==> config.mk <==
export PLATFORM = ihp-sg13g2
export DESIGN_NAME = csi2tx_p2b_ctrl
export DESIGN_NICKNAME = d
export VERILOG_FILES = /design/src/rtl/csi2tx_p2b_ctrl.sv
export SDC_FILE = /design/constraint.sdc
export NUM_CORES = 1
export LEC_CHECK = 0
export BUFFER_PORTS_ARGS = -buffer_cell sg13g2_buf_2
export CAP_MARGIN = 10
export CORE_ASPECT_RATIO = 1.1
export CORE_MARGIN = 20
export CORE_UTILIZATION = 54
export DETAILED_ROUTE_END_ITERATION = 10
export HOLD_SLACK_MARGIN = 0.08
export PLACE_DENSITY = 0.79
export SLEW_MARGIN = 30
export SYNTH_ARGS = -nofsm -noshare
export SYNTH_HDL_FRONTEND = slang
export SYNTH_SLANG_ARGS = --single-unit
==> constraint.sdc <==
create_clock -name clk -period 2 [get_ports clk]
set_clock_uncertainty 0.1 [all_clocks]
set_input_delay 0.1 -clock clk [delete_from_list [all_inputs] [get_ports clk]]
set_output_delay 0.1 -clock clk [all_outputs]
set_load 0.02 [all_outputs]
==> src/rtl/csi2tx_p2b_ctrl.sv <==
// Pixel-to-byte packing controller for a CSI-2 transmitter: qualifies sensor
// pixels per line, tracks packing-group position and reports the packed byte count.
module csi2tx_p2b_ctrl (
  input  logic        clk,
  input  logic        rst_n,
  input  logic        ctrl_en,
  input  logic [5:0]  data_type,
  input  logic        sensor_pixel_vld,
  input  logic [11:0] sensor_pixel_data,
  output logic [11:0] pixel_data,
  output logic        pixel_data_vld,
  output logic [3:0]  pixel_cnt,
  output logic        sensor_pixel_vld_falling_edge,
  output logic        raw8_convrn_enable,
  output logic        raw10_convrn_enable,
  output logic        raw12_convrn_enable,
  output logic [15:0] line_byte_cnt,
  output logic        line_done,
  output logic        dt_err,
  output logic        ovr_err
);

  localparam logic [5:0] DT_RAW8  = 6'h2A;
  localparam logic [5:0] DT_RAW10 = 6'h2B;
  localparam logic [5:0] DT_RAW12 = 6'h2C;

  typedef enum logic [2:0] {IDLE, ACTIVE, FLUSH, DONE, SKIP} state_t;

  state_t      state;
  logic [5:0]  dt_lat;
  logic [13:0] line_pix;
  logic        en_prev;
  logic        ovr_seen;
  logic        dt_ok;
  logic [3:0]  cnt_mask;
  logic [15:0] n16;
  logic [15:0] bytes_next;

  always_comb begin
    dt_ok = (data_type == DT_RAW8) || (data_type == DT_RAW10) || (data_type == DT_RAW12);
    n16   = {2'b00, line_pix};
    case (dt_lat)
      DT_RAW8:  begin cnt_mask = 4'd3;  bytes_next = n16; end
      DT_RAW10: begin cnt_mask = 4'd15; bytes_next = n16 + ((n16 + 16'd3) >> 2); end
      DT_RAW12: begin cnt_mask = 4'd7;  bytes_next = n16 + ((n16 + 16'd1) >> 1); end
      default:  begin cnt_mask = 4'd15; bytes_next = n16; end
    endcase
  end

  // A line only starts if ctrl_en was already high the cycle before, so a
  // line already in progress when the block is enabled is skipped whole.
  always_ff @(posedge clk or negedge rst_n) begin
    if (!rst_n) begin
      state                         <= IDLE;
      dt_lat                        <= 6'd0;
      line_pix                      <= 14'd0;
      en_prev                       <= 1'b0;
      ovr_seen                      <= 1'b0;
      pixel_data                    <= 12'd0;
      pixel_data_vld                <= 1'b0;
      pixel_cnt                     <= 4'd0;
      sensor_pixel_vld_falling_edge <= 1'b0;
      raw8_convrn_enable            <= 1'b0;
      raw10_convrn_enable           <= 1'b0;
      raw12_convrn_enable           <= 1'b0;
      line_byte_cnt                 <= 16'd0;
      line_done                     <= 1'b0;
      dt_err                        <= 1'b0;
      ovr_err                       <= 1'b0;
    end else begin
      en_prev                       <= ctrl_en;
      pixel_data_vld                <= 1'b0;
      sensor_pixel_vld_falling_edge <= 1'b0;
      line_done                     <= 1'b0;
      dt_err                        <= 1'b0;
      ovr_err                       <= 1'b0;
      if (!ctrl_en) begin
        state               <= IDLE;
        pixel_cnt           <= 4'd0;
        raw8_convrn_enable  <= 1'b0;
        raw10_convrn_enable <= 1'b0;
        raw12_convrn_enable <= 1'b0;
      end else begin
        case (state)
          IDLE: begin
            if (sensor_pixel_vld) begin
              if (!en_prev) begin
                state <= SKIP;
              end else if (dt_ok) begin
                state               <= ACTIVE;
                dt_lat              <= data_type;
                raw8_convrn_enable  <= (data_type == DT_RAW8);
                raw10_convrn_enable <= (data_type == DT_RAW10);
                raw12_convrn_enable <= (data_type == DT_RAW12);
                pixel_data          <= sensor_pixel_data;
                pixel_data_vld      <= 1'b1;
                pixel_cnt           <= 4'd0;
                line_pix            <= 14'd1;
                ovr_seen            <= 1'b0;
              end else begin
                state  <= SKIP;
                dt_err <= 1'b1;
              end
            end
          end
          ACTIVE: begin
            if (sensor_pixel_vld) begin
              pixel_data     <= sensor_pixel_data;
              pixel_data_vld <= 1'b1;
              pixel_cnt      <= (pixel_cnt + 4'd1) & cnt_mask;
              if (line_pix != 14'h3FFF)
                line_pix <= line_pix + 14'd1;
            end else begin
              state                         <= FLUSH;
              sensor_pixel_vld_falling_edge <= 1'b1;
              pixel_cnt                     <= line_pix[3:0] & cnt_mask;
            end
          end
          FLUSH: begin
            state         <= DONE;
            line_done     <= 1'b1;
            line_byte_cnt <= bytes_next;
            pixel_cnt     <= 4'd0;
            if (sensor_pixel_vld) begin
              ovr_err  <= 1'b1;
              ovr_seen <= 1'b1;
            end
          end
          DONE: begin
            raw8_convrn_enable  <= 1'b0;
            raw10_convrn_enable <= 1'b0;
            raw12_convrn_enable <= 1'b0;
            if (sensor_pixel_vld) begin
              state <= SKIP;
              if (!ovr_seen)
                ovr_err <= 1'b1;
            end else begin
              state <= IDLE;
            end
          end
          SKIP: begin
            if (!sensor_pixel_vld)
              state <= IDLE;
          end
          default: state <= IDLE;
        endcase
      end
    end
  end

endmodule
==> flow_summary.ini, run 1 <==
[status]
outcome = complete, but fails checks
violations = fanout limit, setup timing

[critical_path]
path_common_cell = o21ai_1
cp-end-kind = register
rr_worst_depth = 16
worstPathRequired_ps = 2110
crit_arrival_ps = 2620
worstPathMaxFanout = 7
max_stage_delay_ps = 250
crit_path_cell_trace = nand3b_1 -> buf_1 -> or3_1 -> buf_8 -> mux2_1 -> a21oi_2 -> or2_1 -> o21ai_1 -> a21o_1 -> o21ai_1 -> a221oi_1 -> nor3_2 -> or2_1 -> and3_1 -> xnor2_1 -> o21ai_1
worstSetupPathType = register to register
start_kind = register
cp_slowest_cell = o21ai_1

[floorplan]
start_util = 0.557
chipHeight_um = 168
design.core.area_um2 = 14400
dieWidth_um = 156
nWellTaps = 0
rows = 33
io_pins = 62
dieArea_um2 = 26200

[cells_and_area]
fin_area_um2 = 10500
area_growth_pct = 31.0
seqCellArea_um2 = 3140
final_common_cell = buf_1
drive_above_1_share = 0.159
fillers = 641
multiInputGateArea_um2 = 4370
diodes = 0
fin_nets = 846
layout_common_cells = buf_1 (173), buf_2 (76), o21ai_1 (65), dfrbpq_1 (64), nand2_1 (63)

[clocking]
cts_buffers = 17
cts_htree_levels = 4
clk_latency_ps = 330
cts_tree = built
clockRootBuffer = buf_4
path_clk_slew_ps = 30
clock-sinks = 64
cts.path.max_buffers = 2

[place]
place_congestion = 0.513
dp_hpwl_um = 14000
portBuffers = 60
place_area_um2 = 9360

[synthesis]
yosysSeqAreaShare = 0.390
syn_inst = 579
synth_warnings = 1
synth_area_um2 = 8030
syn-num-nets = 601
synth_cell_types = 36
synth-seq-cells = 64
syn_area_per_cell_um2 = 13.9

[worst_hold_path]
hold_depth = 6
hp-class = primary input to register

[grt]
grt_first_pass_wirelength_um = 30000
top_usage_layer = Metal2
grt_pass1_vias = 4673
grt.overflow.total = 0
grtUsagemetal2 = 0.290
antenna_found_initial = 0
grt_use_metal4 = 0.00484
grt_usage = 0.0997
use_metal3 = 0.123
grt_max_degree = 17

[route]
wl_metal3_um = 6830
wl_metal4_um = 1420
drc = 0
num_vias = 5084
wl_metal2_um = 10900
final_antenna_net_count = 0
drt-initial-drc-count = 485
wl_per_cell_um = 23.4
vias_per_cell = 6.18
totalWireLength_um = 19200
first_pass_iters = 5

[timing]
drv_fanout = 1
post-route-min-period_ps = 2510
fmax_mhz = 398
finalSetupViolations = 17
slew_headroom = 0.885
rsz0062_at_grt = true
layout_worst_path_cycle_share = 1.26
worst_slew_pin_slew_ps = 288
hold_viol_final = 0
fin_ws_ps = -512
hold_slack_ps = 169
drv_slew = 0

[power_and_ir_drop]
p_seq_frac = 0.574
power_switching_uw = 644
swShare = 0.195
p_per_area_nw_per_um2 = 313
clkPwrFrac = 0.292
p_int_uw = 2650
p_comb_frac = 0.134
vdd_ir_drop_max_mv = 5.53
power.leakage_uw = 0.321

[run]
drv_cap = 0
cells by family (layout without fill, tap and decap cells):
logic type / count (synthesis) / after routing / synth area share
muxes: 20 / 20 / 0.0452
DFF: 64 / 64 / 0.390
AOI/OAI and AO/OA: 142 / 142 / 0.175
xor gates and xnor gates: 20 / 20 / 0.0362
buffers and inverters: 78 / 321 / 0.0764
other: 1 / 1 / 0.000904
and+or+nand+nor: 254 / 254 / 0.276
worst paths after layout:
kind	start	end	slack, ps
worst max register to register	dt_lat[4]	line_byte_cnt[12]	-510
worst max-delay path	dt_lat[4]	line_byte_cnt[12]	-510
min in group asynchronous	rst_n	line_pix[13]	270
max in group asynchronous	rst_n	raw10_convrn_enable	950
worst min register to register	line_byte_cnt[3]	line_byte_cnt[3]	180
worst min-delay path	data_type[3]	ovr_seen	170
per-layer routing:
| layer | share of wire | vias up |
|---|---|---|
| Metal5 | 0.0013 | - |
| Metal4 | 0.074 | 6 |
| Metal3 | 0.36 | 272 |
| Metal2 | 0.57 | 2290 |
| Metal1 | - | 2516 |
repair_timing:
action	4_1_cts	5_1_grt
gates resized for setup	22	13
setup buffers	29	7
pin swaps	16	18
setup endpoints to repair	8	30
hold buffers	22	0
hold endpoints to repair	39	0
area by class of cell:
| type | instances | area share |
|---|---|---|
| multi-input cells | 436 | 0.416 |
| repair buffers | 279 | 0.235 |
| tie cells | 1 | 0.000690 |
| flip-flops and latches | 64 | 0.298 |
| inverters | 25 | 0.0129 |
| clock buffers | 17 | 0.0373 |
registers in the layout, summed over array words and instances (netlist names):
name and flops:
state 3, ovr_err 1, pixel_data_vld 1, dt_lat 6
raw8_convrn_enable 1, pixel_cnt 4, en_prev 1, dt_err 1
raw12_convrn_enable 1, line_pix 14, pixel_data 12, line_done 1
line_byte_cnt 15, ovr_seen 1, sensor_pixel_vld_falling_edge 1, raw10_convrn_enable 1
through the flow:
| stage | instances | total power [uW] | utilization | setup WS [ps] | setup TNS (ps) |
|---|---|---|---|---|---|
| 6_report | 822 | 3300 | 0.729 | -512 | -5900 |
| 4_1_cts | 820 | 3300 | 0.724 | -394 | -4540 |
| 2_1_floorplan | 579 | 2110 | - | -186 | -683 |
| 3_3_place_gp | 753 | 2280 | 0.648 | -322 | -1910 |
| 3_5_place_dp | 753 | 2300 | 0.648 | -418 | -2690 |
| 5_1_grt | 822 | 3410 | 0.729 | -657 | -8070 |
power groups by stage:
stage / Combinational [uW] / Clock [uW] / Sequential (uW)
2_1_floorplan: 183 / 0 / 1930
3_3_place_gp: 377 / 0 / 1900
3_5_place_dp: 390 / 0 / 1910
4_1_cts: 432 / 974 / 1890
5_1_grt: 479 / 1030 / 1900
6_report: 443 / 963 / 1890
cell usage after synthesis, drive strengths merged:
cell | count | area share
or3 | 2 | 0.0032
buf | 53 | 0.059
nor4 | 7 | 0.012
a221oi | 9 | 0.016
nand2b | 13 | 0.015
or2 | 12 | 0.014
nand4 | 7 | 0.0095
xor2 | 6 | 0.011
and4 | 4 | 0.0072
nor2b | 5 | 0.0056
dfrbpq | 64 | 0.39
a21o | 11 | 0.018
xnor2 | 14 | 0.025
nand3 | 28 | 0.032
and3 | 6 | 0.0095
o21ai | 65 | 0.073
a21oi | 45 | 0.052
nor2 | 58 | 0.053
or4 | 2 | 0.0036
inv | 25 | 0.017
and2 | 18 | 0.020
nor3 | 22 | 0.027
nand2 | 69 | 0.064
a22oi | 12 | 0.016
nand3b | 1 | 0.0016
tielo | 1 | 0.00090
mux2 | 20 | 0.045
critical path, delay by kind of cell (launching register included):
family	cells	cell delay, ps
AO/OA/AOI/OAI	6	830
XOR/XNOR	1	60
buffers and inverters	2	200
flip-flops	1	170
multiplexers	1	130
AND/OR/NAND/NOR	6	900
Power figures use the tool's default switching activity.
==> run 2, diff against run 1 <==
--- a/config.mk
+++ b/config.mk
@@ -17,3 +17,4 @@
 export SYNTH_ARGS = -nofsm -noshare
 export SYNTH_HDL_FRONTEND = slang
 export SYNTH_SLANG_ARGS = --single-unit
+export TNS_END_PERCENT = 20
==> flow_summary.ini, run 2 (synthesized netlist as in run 1, its figures left out) <==
[route]
first_pass_iters = 4
num_vias = 5008
wl_per_cell_um = 23.5
wl_metal3_um = 6700
final_antenna_net_count = 0
vias_per_cell = 6.26
totalWireLength_um = 18800
drc = 0
wl_metal2_um = 10400
drt-initial-drc-count = 328
wl_metal4_um = 1630

[cells_and_area]
drive_above_1_share = 0.143
largest_register = line_byte_cnt
diodes = 0
instances_no_fill = 800
largestRegisters = line_byte_cnt: 15 flops, line_pix: 14 flops, pixel_data: 12 flops
post-route-util = 0.707
largest_reg_flops = 15
final_common_cell = buf_1
fin_area_um2 = 10200
layout_common_cells = buf_1 (155), buf_2 (78), o21ai_1 (65), dfrbpq_1 (64), nand2_1 (63)
fin_nets = 824
area_growth_pct = 27.0

[timing]
finalSetupViolations = 11
drv_fanout = 1
worst_slew_pin_slew_ps = 414
post-route-min-period_ps = 2430
drv_slew = 0
rsz0062_at_grt = true
slew_headroom = 0.835
hold_viol_final = 0
layout_worst_path_cycle_share = 1.22
fin_ws_ps = -434
fmax_mhz = 411

[critical_path]
start_kind = register
worstSetupPathType = register to register
worstPathMaxFanout = 6
cp-end-kind = register
crit_arrival_ps = 2530
worstPathRequired_ps = 2100

[clocking]
clockRootBuffer = buf_4
cts_tree = built
cts.path.max_buffers = 2
cts_htree_levels = 4
clk_latency_ps = 330
clock-sinks = 64
path_clk_slew_ps = 30
cts_buffers = 17

[floorplan]
rows = 33
chipHeight_um = 168
dieWidth_um = 156
io_pins = 62
dieArea_um2 = 26200
design.core.area_um2 = 14400
start_util = 0.557
nWellTaps = 0

[grt]
grt_pass1_vias = 4737
antenna_found_initial = 0
grt_usage = 0.0978
grt_first_pass_wirelength_um = 29700
grt.overflow.total = 0
grt_max_degree = 17

[place]
place_congestion = 0.507
place_area_um2 = 9360
dp_hpwl_um = 14100
dp_slack_ps = -364
place_inst = 754
portBuffers = 60

[power_and_ir_drop]
total_power_uw = 3300
p_per_area_nw_per_um2 = 323
power.leakage_uw = 0.336
vdd_ir_drop_max_mv = 6.41

[status]
violations = fanout limit, setup timing
outcome = complete, but fails checks

[run]
drv_cap = 0

[worst_hold_path]
hp-class = primary input to register
-- run 2: layout make-up --
type	count	area, um2
Tie cell	1	7.26
Timing Repair Buffer	257	2230
Fill cell	665	4230
Inverter	25	136
Multi-Input combinational cell	436	4300
Sequential cell	64	3140
Clock buffer	17	392
-- run 2: report_power, final --
| group | internal [uW] | switching (uW) |
|---|---|---|
| Combinational | 193 | 232 |
| Sequential | 1850 | 45.2 |
| Clock | 602 | 376 |
-- run 2: stage by stage --
| stage | setup TNS [ps] | hold WS [ps] |
|---|---|---|
| 2_1_floorplan | -691 | 32.2 |
| 3_3_place_gp | -1570 | 125 |
| 3_5_place_dp | -2480 | 130 |
| 4_1_cts | -2520 | 125 |
| 5_1_grt | -4980 | 155 |
| 6_report | -3120 | 168 |
-- run 2: timing repair --
item                       4_1_cts  5_1_grt
hold buffers                    22        0
hold endpoints to repair        34        0
resized for setup                1       12
pin swaps                        3        3
setup endpoints to repair       13       24
setup buffers                    1        6
-- run 2: worst max-delay path: stages (launching register included) --
cell and delay [ps]:
dfrbpq_1 170, nand3b_1 160, nor3_2 230, buf_1 130, nand3_1 100, and3_1 130
a21o_2 160, o21ai_1 130, a21o_1 150, o21ai_1 150, buf_1 110, a22oi_1 100
a21o_1 150, nand3_1 100, xor2_1 120, o21ai_1 110
-- run 2: worst paths after layout --
kind,start,end,slack (ps),depth (start not counted)
worst max register to register,dt_lat[4],line_byte_cnt[10],-430,15
min in group asynchronous,rst_n,line_byte_cnt[2],280,2
worst min-delay path,data_type[3],ovr_seen,170,6
max in group asynchronous,rst_n,line_byte_cnt[12],940,5
worst min register to register,line_byte_cnt[7],line_byte_cnt[7],180,2
worst max-delay path,dt_lat[4],line_byte_cnt[10],-430,15
-- run 2: routing by layer --
metal | part of all wire | vias up | track usage
Metal4 | 0.087 | 6 | 0.00899
Metal1 | - | 2475 | -
Metal2 | 0.56 | 2271 | 0.275
Metal5 | 0.0014 | - | 0
Metal3 | 0.36 | 256 | 0.125
